File: src/rtl/bank_access_arbiter_if.sv
// Request/grant bundle between two bank requesters (A, B) and the bank arbiter, plus the scan outputs.
// The master modport is the requester side; the slave modport is the arbiter.
interface bank_access_arbiter_if #(
  parameter int WIDTH = 4,
  parameter int AW    = 2
);
  logic             req_a;
  logic             we_a;
  logic [AW-1:0]    addr_a;
  logic [WIDTH-1:0] wdata_a;
  logic             gnt_a;
  logic [WIDTH-1:0] rdata_a;

  logic             req_b;
  logic             we_b;
  logic [AW-1:0]    addr_b;
  logic [WIDTH-1:0] wdata_b;
  logic             gnt_b;
  logic [WIDTH-1:0] rdata_b;

  logic             err;
  logic [WIDTH-1:0] scan_data;
  logic [AW-1:0]    scan_idx;

  modport master (
    output req_a, we_a, addr_a, wdata_a,
    output req_b, we_b, addr_b, wdata_b,
    input  gnt_a, rdata_a, gnt_b, rdata_b, err, scan_data, scan_idx
  );

  modport slave (
    input  req_a, we_a, addr_a, wdata_a,
    input  req_b, we_b, addr_b, wdata_b,
    output gnt_a, rdata_a, gnt_b, rdata_b, err, scan_data, scan_idx
  );
endinterface

File: src/rtl/bank_access_arbiter.sv
// Round-robin arbiter sharing a DEPTH-slot register bank between requesters A and B; BANK_SCAN_EN adds a slot scanner.
// Latency: grant, write commit and read data one cycle after the request is sampled; backpressure: req held until its gnt.
module bank_access_arbiter #(
  parameter int WIDTH    = 4,
  parameter int DEPTH    = 3,
  parameter int AW       = 2,
  parameter int SCAN_DIV = 8
) (
  input  logic                  clk,
  input  logic                  rst_n,
  bank_access_arbiter_if.slave  bus
);

  if (SCAN_DIV < 1 || DEPTH < 2 || DEPTH > (1 << AW)) begin : g_param_check
    $error("bank_access_arbiter: invalid WIDTH/DEPTH/AW/SCAN_DIV combination");
  end

  typedef enum logic {PREF_A, PREF_B} ptr_e;

  ptr_e             ptr_q, ptr_d;
  logic [WIDTH-1:0] mem [DEPTH];

  logic             elig_a, elig_b, win_a, win_b, win_any;
  logic             sel_we, hit;
  logic [AW-1:0]    sel_addr;
  logic [WIDTH-1:0] sel_wdata, rd;

  always_ff @(posedge clk or negedge rst_n) begin
    if (!rst_n) ptr_q <= PREF_A;
    else        ptr_q <= ptr_d;
  end

  // A requester granted last cycle sits out this one, which is what makes contention alternate.
  always_comb begin
    elig_a    = bus.req_a & ~bus.gnt_a;
    elig_b    = bus.req_b & ~bus.gnt_b;
    win_a     = elig_a & (~elig_b | (ptr_q == PREF_A));
    win_b     = elig_b & (~elig_a | (ptr_q == PREF_B));
    win_any   = win_a | win_b;
    ptr_d     = ptr_q;
    if (win_a)      ptr_d = PREF_B;
    else if (win_b) ptr_d = PREF_A;
    sel_we    = win_a ? bus.we_a    : bus.we_b;
    sel_addr  = win_a ? bus.addr_a  : bus.addr_b;
    sel_wdata = win_a ? bus.wdata_a : bus.wdata_b;
    hit       = 1'b0;
    rd        = '0;
    for (int i = 0; i < DEPTH; i++) begin
      if (sel_addr == AW'(i)) begin
        hit = 1'b1;
        rd  = mem[i];
      end
    end
  end

  always_ff @(posedge clk or negedge rst_n) begin
    if (!rst_n) begin
      for (int i = 0; i < DEPTH; i++) mem[i] <= '0;
      bus.gnt_a   <= 1'b0;
      bus.gnt_b   <= 1'b0;
      bus.err     <= 1'b0;
      bus.rdata_a <= '0;
      bus.rdata_b <= '0;
    end else begin
      bus.gnt_a <= win_a;
      bus.gnt_b <= win_b;
      bus.err   <= win_any & ~hit;
      if (win_a & ~bus.we_a) bus.rdata_a <= rd;
      if (win_b & ~bus.we_b) bus.rdata_b <= rd;
      // Out-of-range writes never match a slot, so they drop silently.
      for (int i = 0; i < DEPTH; i++) begin
        if (win_any && sel_we && sel_addr == AW'(i)) mem[i] <= sel_wdata;
      end
    end
  end

`ifdef BANK_SCAN_EN
  localparam int CW = (SCAN_DIV > 1) ? $clog2(SCAN_DIV) : 1;

  logic [CW-1:0]    div_q;
  logic [WIDTH-1:0] scan_rd;

  always_comb begin
    scan_rd = '0;
    for (int i = 0; i < DEPTH; i++) begin
      if (bus.scan_idx == AW'(i)) scan_rd = mem[i];
    end
  end

  always_ff @(posedge clk or negedge rst_n) begin
    if (!rst_n) begin
      div_q         <= '0;
      bus.scan_idx  <= '0;
      bus.scan_data <= '0;
    end else begin
      bus.scan_data <= scan_rd;
      if (div_q == CW'(SCAN_DIV - 1)) begin
        div_q        <= '0;
        bus.scan_idx <= (bus.scan_idx == AW'(DEPTH - 1)) ? '0 : bus.scan_idx + 1'b1;
      end else begin
        div_q <= div_q + 1'b1;
      end
    end
  end
`else
  assign bus.scan_data = '0;
  assign bus.scan_idx  = '0;
`endif

endmodule

File: src/flat_wrapper.sv
// flat-port wrapper written by rule: the top's interface ports become plain ports
module bank_access_arbiter_flat 
#(
  parameter int WIDTH    = 4,
  parameter int DEPTH    = 3,
  parameter int AW       = 2,
  parameter int SCAN_DIV = 8
)
  (clk, rst_n, bus_req_a, bus_we_a, bus_addr_a, bus_wdata_a, bus_req_b, bus_we_b, bus_addr_b, bus_wdata_b, bus_gnt_a, bus_rdata_a, bus_gnt_b, bus_rdata_b, bus_err, bus_scan_data, bus_scan_idx);
  bank_access_arbiter_if #(.WIDTH(WIDTH), .AW(AW)) bus_i ();
  input  logic clk;
  input  logic rst_n;
  input wire logic [$bits(bus_i.req_a)-1:0] bus_req_a;
  input wire logic [$bits(bus_i.we_a)-1:0] bus_we_a;
  input wire logic [$bits(bus_i.addr_a)-1:0] bus_addr_a;
  input wire logic [$bits(bus_i.wdata_a)-1:0] bus_wdata_a;
  input wire logic [$bits(bus_i.req_b)-1:0] bus_req_b;
  input wire logic [$bits(bus_i.we_b)-1:0] bus_we_b;
  input wire logic [$bits(bus_i.addr_b)-1:0] bus_addr_b;
  input wire logic [$bits(bus_i.wdata_b)-1:0] bus_wdata_b;
  output wire logic [$bits(bus_i.gnt_a)-1:0] bus_gnt_a;
  output wire logic [$bits(bus_i.rdata_a)-1:0] bus_rdata_a;
  output wire logic [$bits(bus_i.gnt_b)-1:0] bus_gnt_b;
  output wire logic [$bits(bus_i.rdata_b)-1:0] bus_rdata_b;
  output wire logic [$bits(bus_i.err)-1:0] bus_err;
  output wire logic [$bits(bus_i.scan_data)-1:0] bus_scan_data;
  output wire logic [$bits(bus_i.scan_idx)-1:0] bus_scan_idx;
  assign bus_i.req_a = bus_req_a;
  assign bus_i.we_a = bus_we_a;
  assign bus_i.addr_a = bus_addr_a;
  assign bus_i.wdata_a = bus_wdata_a;
  assign bus_i.req_b = bus_req_b;
  assign bus_i.we_b = bus_we_b;
  assign bus_i.addr_b = bus_addr_b;
  assign bus_i.wdata_b = bus_wdata_b;
  assign bus_gnt_a = bus_i.gnt_a;
  assign bus_rdata_a = bus_i.rdata_a;
  assign bus_gnt_b = bus_i.gnt_b;
  assign bus_rdata_b = bus_i.rdata_b;
  assign bus_err = bus_i.err;
  assign bus_scan_data = bus_i.scan_data;
  assign bus_scan_idx = bus_i.scan_idx;
  bank_access_arbiter #(.WIDTH(WIDTH), .DEPTH(DEPTH), .AW(AW), .SCAN_DIV(SCAN_DIV)) u_core (.clk(clk), .rst_n(rst_n), .bus(bus_i));
endmodule
File: config.mk
export PLATFORM = asap7
export DESIGN_NAME = bank_access_arbiter_flat
export DESIGN_NICKNAME = d
export VERILOG_FILES = /design/src/rtl/bank_access_arbiter_if.sv /design/src/rtl/bank_access_arbiter.sv /design/src/flat_wrapper.sv
export SDC_FILE = /design/constraint.sdc
export NUM_CORES = 1
export LEC_CHECK = 0
export ABC_AREA = 1
export ABC_CLOCK_PERIOD_IN_PS = 370
export BUFFER_PORTS_ARGS = -buffer_cell BUFx2_ASAP7_75t_R
export CAP_MARGIN = 25
export CORE_ASPECT_RATIO = 0.8
export CORE_MARGIN = 1
export CORE_UTILIZATION = 55
export CORNER = BC
export DETAILED_ROUTE_END_ITERATION = 16
export PLACE_DENSITY = 0.81
export SETUP_SLACK_MARGIN = 20.0
export SLEW_MARGIN = 10
export SYNTH_ARGS = -nofsm -noshare
export SYNTH_HDL_FRONTEND = slang
export SYNTH_SLANG_ARGS = --single-unit
File: constraint.sdc
# times in ps, capacitances in fF
create_clock -name clk -period 370 [get_ports clk]
set_clock_uncertainty 20 [all_clocks]
set_input_delay 37 -clock clk [delete_from_list [all_inputs] [get_ports clk]]
set_output_delay 37 -clock clk [all_outputs]
set_load 0.5 [all_outputs]
==> impl_results.md, run 1 <==
* Yosys Warn Count at 1
* CTS HTree Levels at 1
* Min-Delay Path Class: input pin to register
* DR iter-0 viols at 24
* Least-Margin Pin Slew at 87.50 ps
* Nets at 244
* Synth cell types at 18
* Sequential-to-total area share from yosys stat at 41.24%
* CTS clk-pin slew, worst paths at 29 ps
* HPWL Detailed at 317 um
* Starting density of the core at 58.19%
* Fin crit period at 265.3 ps
* Largest net degree at the start of global routing at 18
* Fin. max-slew vios at 0
* PortBufs at 28
* GRT Max-Usage Layer: M2
* M2 Resource Use GR at 15.11%
* Final antenna-violating net count at 0
* Die H at 7.664 um
* Vias in the first global route at 1,494
* Seq cells post-synth at 24
* DIE AREA at 69.59 um2
* Outcome: finished, final reports clean
* Post-Syn Area at 22.06 um2
* Total GRT Usage at 7.399%
* Setup Buffers After CTS at 0
* Power Density at 16,590 nW/um2
* Vias per cell at 5.630
* Worst setup SP type: register
* Fmax at 3.769 GHz
* Main combinational cell family by area after synthesis: simple AND/OR/NAND/NOR gates
* Syn-to-layout area delta at 21.02%
* Post-Route WL at 387 um
* CP Capture Type: register
* Grt M4 use at 3.246%
* M3 GRT Util at 15.04%
* Post-synthesis adder-cell area fraction at 0%
* Grt ovf at 0
* P_leak at 11.62 nW
* Most frequent cells in the layout: BUFx2 (38), INVx1 (32), NAND2x1 (29), OAI21x1 (25)
* Final GP Congestion at 0.5024
* Max VDD drop at 3658 uV
* Max cap viols at 0
* Finished Layout Cells at 265
* Row count at 20
* Core ar. at 37.91 um2
* RSZ-0062 raised after global routing: false
* Via Count at 1,492
* Ant. Diodes at 0
* Final period util at 71.70%
* Die width at 9.080 um
* Io pins at 35
* CTS Buf Count at 3
* Final hold vios at 0
* Routed wire per std cell at 1.460 um
* Most common library cell in the layout ignoring fill and taps: BUFx2
* Worst hold stages at 3
* Placed cells at 254
* Clock Sinks at 24
* Finish-stage setup viols at 0
* Worst slew margin at 72.66%
* R2R cell count at 7
* CTS max path bufs at 2
* Place WS at 106.8 ps
* CTS Hold Bufs at 5
* First-pass GRT wire length at 636 um
* CTS tree: built
* CP required at 373 ps
* Worst-skew pair later-pin latency at 37 ps
* Post-synthesis xor/xnor area fraction at 0%
* Crit Path Class: register to register
* Compound-Gate Fraction of Synth Area at 20.62%
* Final worst slack at 104.7 ps
* Post-cts repair resize count at 0
* Pre-antenna DRT Iters at 4
* Share of layout cells above drive strength 1 at 20.89%
* Post-route DRC at 0
* CP max FO at 11
* Mapped Cells at 165
* Clock root buffer: BUFx2
* Syn_area_per_cell at 0.1337 um2
* Simple-Gate Fraction of Synth Area at 28.22%
* Fin Setup TNS at 0 ps
* Critical path arrival at 269 ps
* Final Power at 0.4429 mW
routing by layer:
| metal | vias to the layer above | routed length, um | share of wire (%) |
|---|---|---|---|
| M7 | - | 0 | 0 |
| M6 | 0 | 0 | 0 |
| M5 | 0 | 23 | 5.9 |
| M4 | 24 | 44 | 11 |
| M3 | 90 | 189 | 49 |
| M2 | 779 | 129 | 33 |
| M1 | 599 | - | - |
cell usage after synthesis, drive strengths merged:
master	count	area share, %
OAI21	25	13
NAND3	9	6.5
AND3	4	1.6
BUF	7	3.2
AOI21	4	2.1
INV	32	6.3
TIEHI	1	0.20
AOI211	1	0.79
DFFASRHQN	24	41
TIELO	1	0.20
AO21	10	4.0
AND2	1	0.66
NOR2	13	5.9
NAND2	32	13
OA211	1	0.53
power breakdown:
part           internal (mW)  total, mW  leakage, nW  switching (mW)
registers              0.154      0.172         2.70          0.0178
logic                 0.0833      0.219         8.63           0.135
clock network         0.0233     0.0521        0.283          0.0288
total                  0.261      0.443         11.6           0.182
flip-flops by register name (all words and copies together), names as in the netlist:
register / cells
u_core.mem: 12
u_core.bus.gnt_a: 1
u_core.bus.rdata_b: 4
u_core.bus.gnt_b: 1
u_core.bus.err: 1
u_core.ptr_q: 1
u_core.bus.rdata_a: 4
kinds of logic after synthesis:
family	after synthesis
compound gates	41
other cells	2
flops	24
buf+inv	39
simple gates	59
worst max-delay path, cell delays in order (launching register included):
cell and delay, ps:
DFFASRHQNx1 49, AND2x4 22, OAI21x1 37, NOR2x2 27, AOI211x1 31, NAND2x2 39, NAND2x1 13, OAI21x1 7
cell type report:
type | instances | area, um2
repair buffers | 35 | 2.552
clock buffers | 4 | 0.3937
tie cells | 30 | 1.312
inverters | 32 | 1.400
multi-input cells | 100 | 10.77
well taps | 40 | 1.166
fillers | 205 | 11.21
flip-flops and latches | 24 | 9.098
per-stage QoR:
| stage | cell area (um2) | util, % | hold WS (ps) |
|---|---|---|---|
| 4_1_cts | 26.55 | 70.04 | 0.04435 |
| 6_report | 26.70 | 70.42 | 0.5075 |
| 5_1_grt | 26.70 | 70.42 | 0.03736 |
| 3_5_place_dp | 25.79 | 68.04 | 27.81 |
| 3_3_place_gp | 25.79 | 68.04 | 27.36 |
| 2_1_floorplan | 23.28 | - | 0.09650 |
final timing paths:
check	from	endpoint	slack, ps
worst max register to register	u_core.bus.gnt_a	u_core.mem[2]	105
max in group asynchronous	rst_n	u_core.bus.rdata_b[0]	273
min in group asynchronous	rst_n	u_core.bus.rdata_a[1]	9
worst max-delay path	u_core.bus.gnt_a	u_core.mem[2]	105
worst min register to register	u_core.bus.rdata_a[0]	u_core.bus.rdata_a[0]	28
worst min-delay path	bus_wdata_a[2]	u_core.mem[6]	0.5
Power figures use the tool's default switching activity.
==> run 2: changes to the inputs <==
--- a/config.mk
+++ b/config.mk
@@ -5,8 +5,8 @@
 export SDC_FILE = /design/constraint.sdc
 export NUM_CORES = 1
 export LEC_CHECK = 0
-export ABC_AREA = 1
-export ABC_CLOCK_PERIOD_IN_PS = 370
+export ABC_AREA = 0
+export ABC_CLOCK_PERIOD_IN_PS = 260
 export BUFFER_PORTS_ARGS = -buffer_cell BUFx2_ASAP7_75t_R
 export CAP_MARGIN = 25
 export CORE_ASPECT_RATIO = 0.8
==> constraint.sdc (replaced) <==
# times in ps, capacitances in fF
create_clock -name clk -period 260 [get_ports clk]
set_clock_uncertainty 20 [all_clocks]
set_input_delay 26 -clock clk [delete_from_list [all_inputs] [get_ports clk]]
set_output_delay 26 -clock clk [all_outputs]
set_load 0.5 [all_outputs]
==> run 2 against run 1 <==
Against the previous run:
- count of clock-buffer cells in the layout unchanged
- power up 25%
- combinational power grew 5%
- synthesized area shrank 4.4%
- sequential cell count unchanged
- worst setup slack got worse by 79 ps
- critical endpoint is now u_core.mem[7]
- synthesized cell count decreased by 3.6%
- clock power is 43% higher
- sequential share of layout area rose by 0.68 points
- via count increased by 6.3%
- worst hold slack better by 0.54 ps
- final cell count up 0.38%
- largest power group is now sequential cells
==> impl_results.md, run 2 <==
* CP Capture Type: register
* Min-Delay Path Class: input pin to register
* Ys flop type: DFFASRHQNx1
* Row count at 20
* CTS max path bufs at 2
* R2r endpoint: u_core.mem[7]
* Syn_area_per_cell at 0.1326 um2
* Crit path to: u_core.mem[7]
* Fin Setup TNS at 0 ps
* CTS HTree Levels at 1
* Worst-skew pair later-pin latency at 36 ps
* P_leak at 11.95 nW
* Post-synthesis adder-cell area fraction at 0%
* Clock root buffer: BUFx2
* CTS clk-pin slew, worst paths at 29 ps
* DIE AREA at 67.25 um2
* Post-Syn Area at 21.08 um2
* Final GP Congestion at 0.5112
* Die width at 8.922 um
* DR iter-0 viols at 55
* Critical R2R Launch: u_core.bus.gnt_b
* PortBufs at 28
* Fin crit period at 234.0 ps
* Layout fillers at 189
* Seq cells post-synth at 24
* Syn-to-layout area delta at 24.13%
* R2R Setup Slk at 26 ps
* HPWL Detailed at 306.9 um
* Post-route DRC at 0
* Simple-Gate Fraction of Synth Area at 13.62%
* Critical path arrival at 238 ps
* Final period util at 90.00%
* Starting density of the core at 56.93%
* Main combinational cell family by area after synthesis: compound AO/OA/AOI/OAI gates
* Fmax at 4.273 GHz
* Grt ovf at 0
* Worst setup SP type: register
* Top cell type's share of synthesized area at 43.15%
* Cell Chain, Critical Path: AND2x2, AO211x2, OA211x2, NAND2x1, OA21x2
* CP delay by family, top: compound AO/OA/AOI/OAI gates
* Share of layout cells above drive strength 1 at 38.50%
* Top cells by count, synth: INVx1 (31), DFFASRHQNx1 (24), AO21x1 (19)
* Bufs and invs on worst path at 0
* Most common cell in the netlist: INVx1
* Synth area leader: DFFASRHQNx1
* Most common library cell in the layout ignoring fill and taps: BUFx2
* Largest registers: u_core.mem: 12 flops, u_core.bus.rdata_a: 4 flops, u_core.bus.rdata_b: 4 flops
* CP max FO at 10
* Worst slew margin at 76.01%
* Core ar. at 37.03 um2
* CTS tree: built
* First-pass GRT wire length at 638 um
* Vias in the first global route at 1,474
* Top reg by flops: u_core.mem
* Critical path's slowest cell: DFFASRHQNx1
* CP required at 264 ps
* Die H at 7.538 um
* Worst setup startpoint: u_core.bus.gnt_b
* Crit Path Class: register to register
* Mapped Cells at 159
* Synth top area cells: DFFASRHQNx1 (43%), AO21x1 (7.9%), OA21x2 (6.8%)
* Yosys Warn Count at 1
* CTS Buf Count at 3
* Sequential-to-total area share from yosys stat at 43.15%
* Largest stage delay, worst path at 55 ps
* Via Count at 1,586
* Vias per cell at 5.962
* Outcome: finished, final reports clean
* Least-Margin Pin Slew at 76.75 ps
* RSZ-0062 raised after global routing: false
* Final core utilization at 70.67%
* Largest net degree at the start of global routing at 25
* Final antenna-violating net count at 0
* Fin. max-slew vios at 0
* Most frequent cells in the layout: BUFx2 (45), INVx1 (30), DFFASRHQNx1 (24), TIEHIx1 (24), AO21x1 (18)
* R2R cell count at 5
* Critical path depth at 5
* Pre-antenna DRT Iters at 4
* Post-Route WL at 391 um
* Nets at 245
* Io pins at 35
* Post-synthesis xor/xnor area fraction at 0%
* Total GRT Usage at 7.423%
* Finish-stage setup viols at 0
* Ant. Diodes at 0
* Routed wire per std cell at 1.470 um
* Max reg flops at 12
* Compound-Gate Fraction of Synth Area at 30.57%
* Final hold vios at 0
* Power Density at 21,120 nW/um2
* Max VDD drop at 5481 uV
* Max cap viols at 0
* Clock Sinks at 24
* Synth cell types at 26
* Post-synth ARST share at 100.0%
[run 2: changes by cell type after synthesis, sizes merged, moves of 6 or more]
cell	before	now
AO21	10	19
NOR2	13	1
AND2	1	7
OAI21	25	0
NAND3	9	0
OA211	1	8
OR3	0	9
NAND2	32	10
AOI22	0	7
OA21	0	14
[run 2: layout make-up]
class                   instances  area, um2  share of cell area (%)
clock buffers                   4     0.3937                   1.504
inverters                      31      1.371                   5.237
multi-input cells              90      9.331                   35.65
flip-flops and latches         24      9.098                   34.76
well taps                      40      1.166                   4.457
tie cells                      30      1.312                   5.014
repair buffers                 47      3.499                   13.37
[run 2: per-stage QoR]
stage	total power [mW]	cells	cell area [um2]	worst slack [ps]	hold slack, ps
3_3_place_gp	0.4714	246	24.55	14.43	18.43
3_5_place_dp	0.4738	246	24.55	9.982	18.65
6_report	0.5527	266	26.17	26.00	1.051
2_1_floorplan	0.4315	187	22.31	41.94	-10.90
4_1_cts	0.5507	261	25.78	21.99	0.1753
5_1_grt	0.5719	266	26.17	21.47	1.031
[run 2: timing repair]
action | CTS | global route
setup buffers | 0 | 2
hold buffers | 11 | 3
pin swaps | 0 | 1
endpoints found under the hold margin | 32 | 4
gates resized for setup | 2 | 0
gates cloned | 0 | 0
setup endpoints to repair | 18 | 11
[run 2: layer usage]
metal	wire length [um]	global-route usage [%]
M7	0	0
M6	0	0
M5	19	2.682
M4	48	3.551
M3	180	14.26
M2	142	16.17
[run 2: logic make-up after synthesis]
kind of cell / after synthesis
buf+inv: 43
other cells: 2
simple gates: 32
flops: 24
compound gates: 58
[run 2: worst min-delay path by stage]
stage,start,to,slack [ps],depth (start not counted)
after CTS,bus_wdata_b[0],u_core.mem[8],0.2,3
final,bus_we_b,u_core.bus.rdata_b[2],1,4
after global placement,u_core.bus.rdata_a[2],u_core.bus.rdata_a[2],18,1
after global routing,bus_we_b,u_core.bus.rdata_b[2],1,4
after detailed placement,u_core.bus.rdata_a[2],u_core.bus.rdata_a[2],19,1
after floorplan,rst_n,u_core.bus.err,-11,0
[run 2: power breakdown]
group / switching, mW / total [mW] / internal (mW) / leakage (nW)
combinational: 0.103 / 0.231 / 0.128 / 8.78
sequential: 0.0379 / 0.247 / 0.209 / 2.89
clock: 0.0413 / 0.0744 / 0.0331 / 0.283
total: 0.182 / 0.553 / 0.370 / 11.9
[run 2: worst reg2reg max path: cells and delay by family, from the launching register on]
kind / cells / stage delay, ps
compound gates: 3 / 92
flops: 1 / 55
simple gates: 2 / 54
==> run 3: changes to the inputs <==
--- a/config.mk
+++ b/config.mk
@@ -14,6 +14,7 @@
 export CORE_UTILIZATION = 55
 export CORNER = BC
 export DETAILED_ROUTE_END_ITERATION = 16
+export GPL_TIMING_DRIVEN = 0
 export PLACE_DENSITY = 0.81
 export SETUP_SLACK_MARGIN = 20.0
 export SLEW_MARGIN = 10
==> run 3 against run 2 <==
Against the previous run:
- worst setup slack better by 0.47 ps
- worst hold slack improved by 6.5 ps
- die area unchanged
- maximum frequency up 0.20%
- critical path depth up 3
- register-to-register slack about the same
==> impl_results.md, run 3 (synthesized netlist as in run 2, its figures left out) <==
* Largest stage delay, worst path at 48 ps
* Crit Path Class: register to register
* Die H at 7.538 um
* DIE AREA at 67.25 um2
* CTS tree: built
* Total GRT Usage at 7.964%
* Syn-to-layout area delta at 28.49%
* Power Density at 20,720 nW/um2
* Share of layout cells above drive strength 1 at 40.00%
* Critical path's slowest cell: DFFASRHQNx1
* Bufs and invs on worst path at 3
* Final Power at 0.5612 mW
* First-pass GRT wire length at 692 um
* End of the worst hold path: u_core.bus.rdata_a[0]
* Clock Sinks at 24
* Max VDD drop at 6322 uV
* Pre-antenna DRT Iters at 4
* Worst slew margin at 74.53%
* Nets at 254
* Ant. Diodes at 0
* CTS clk-pin slew, worst paths at 28 ps
* Top reg by flops: u_core.mem
* PortBufs at 28
* Fin Setup TNS at 0 ps
* RSZ-0062 raised after global routing: false
* Largest net degree at the start of global routing at 25
* Finish-stage setup viols at 0
* Row count at 20
* CP Capture Type: register
* CTS HTree Levels at 1
* Post-route DRC at 0
* Worst-skew pair later-pin latency at 36 ps
* Post-Route WL at 397 um
* Via Count at 1,653
* Most common library cell in the layout ignoring fill and taps: BUFx2
* DR iter-0 viols at 69
* R2R Setup Slk at 26 ps
* Hold_sp: bus_we_a
* R2r endpoint: u_core.mem[7]
* CTS Buf Count at 3
* Fin crit period at 233.5 ps
* Outcome: finished, final reports clean
* Final antenna-violating net count at 0
* Most Frequent Cell on Critical Path: BUFx6f
* Routed wire per std cell at 1.444 um
* Vias in the first global route at 1,530
* R2R cell count at 8
* Final period util at 89.82%
* Layout fillers at 207
* Place WS at 29.95 ps
* Grt ovf at 0
* Placed cells at 255
* Final hold vios at 0
* Starting density of the core at 56.93%
* CP delay by family, top: buffers and inverters
* Cell Chain, Critical Path: BUFx3, NAND2x2, OR3x1, BUFx6f, OA211x2, BUFx6f, NAND2x1, OA21x2
* Fin. max-slew vios at 0
* CP required at 264 ps
* Fmax at 4.282 GHz
* Critical R2R Launch: u_core.bus.gnt_b
* Max reg flops at 12
* Worst setup SP type: register
* HPWL Detailed at 313.8 um
* Core ar. at 37.03 um2
* Clock root buffer: BUFx2
* Finished Layout Cells at 275
* Max cap viols at 0
* Io pins at 35
* Vias per cell at 6.011
* Largest registers: u_core.mem: 12 flops, u_core.bus.rdata_a: 4 flops, u_core.bus.rdata_b: 4 flops
* Worst hold stages at 4
* Most frequent cells in the layout: BUFx2 (54), INVx1 (31), DFFASRHQNx1 (24), TIEHIx1 (24), AO21x1 (19)
* Final worst slack at 26.47 ps
* CTS max path bufs at 2
* P_leak at 12.84 nW
* CP max FO at 9
* Min-Delay Path Class: input pin to register
* Least-Margin Pin Slew at 81.51 ps
* Final GP Congestion at 0.4975
* Die width at 8.922 um
* Critical path arrival at 237 ps
## run 3: cell count changes in the layout (fill, tap and decap cells not counted), sizes merged
| cell | delta |
|---|---|
| BUF | +9 |
## run 3: repair_timing
action / 4_1_cts / 5_1_grt
endpoints found under the hold margin: 33 / 6
hold buffers: 10 / 5
gates resized for setup: 0 / 0
setup buffers: 0 / 1
endpoints found under the setup margin: 0 / 1
## run 3: area by class of cell
| cell class | count | area (um2) | area share [%] |
|---|---|---|---|
| tie cells | 30 | 1.312 | 4.844 |
| multi-input cells | 90 | 9.317 | 34.39 |
| plain buffers | 12 | 1.225 | 4.521 |
| inverters | 31 | 1.356 | 5.005 |
| flip-flops and latches | 24 | 9.098 | 33.58 |
| repair buffers | 44 | 3.222 | 11.89 |
| clock buffers | 4 | 0.3937 | 1.453 |
| well taps | 40 | 1.166 | 4.306 |
## run 3: worst reg2reg max path, stage delays in order, from the launching register on
cell         delay [ps]
DFFASRHQNx1          48
BUFx3                18
NAND2x2               9
OR3x1                24
BUFx6f               17
OA211x2              31
BUFx6f               16
NAND2x1              19
OA21x2               20
## run 3: worst max path at each step
stage                           from               endpoint  slack [ps]  cells past startpoint
detailed placement  u_core.bus.gnt_b  u_core.bus.rdata_a[3]          30                      6
finish              u_core.bus.gnt_b          u_core.mem[7]          26                      8
CTS                 u_core.bus.gnt_b  u_core.bus.rdata_a[3]          27                      6
global placement    u_core.bus.gnt_b  u_core.bus.rdata_a[3]          34                      6
global route        u_core.bus.gnt_b          u_core.mem[7]          21                      8
floorplan           u_core.bus.gnt_b  u_core.bus.rdata_a[3]          42                      6
## run 3: where the power goes
part           leakage, nW  switching [mW]  total [mW]  internal, mW
clock                0.283          0.0403      0.0733        0.0331
combinational         9.67           0.106       0.241         0.135
sequential            2.89          0.0372       0.247         0.209
total                 12.8           0.183       0.561         0.378
## run 3: metal layers
metal  vias up  routed length, um  GRT usage [%]
M7           -                  0              0
M4          15                 48          3.240
M1         650                  -              -
M2         876                136          17.47
M3         112                197          16.05
M6           0                  0              0
M5           0                 14          2.299
## run 3: stage by stage
step | hold slack, ps | utilization (%) | cell area [um2]
floorplan | -10.90 | - | 22.31
global placement | 18.24 | 68.90 | 25.52
detailed placement | 18.48 | 68.90 | 25.52
CTS | 0.05055 | 71.93 | 26.64
global route | 5.681 | 73.15 | 27.09
finish | 7.586 | 73.15 | 27.09
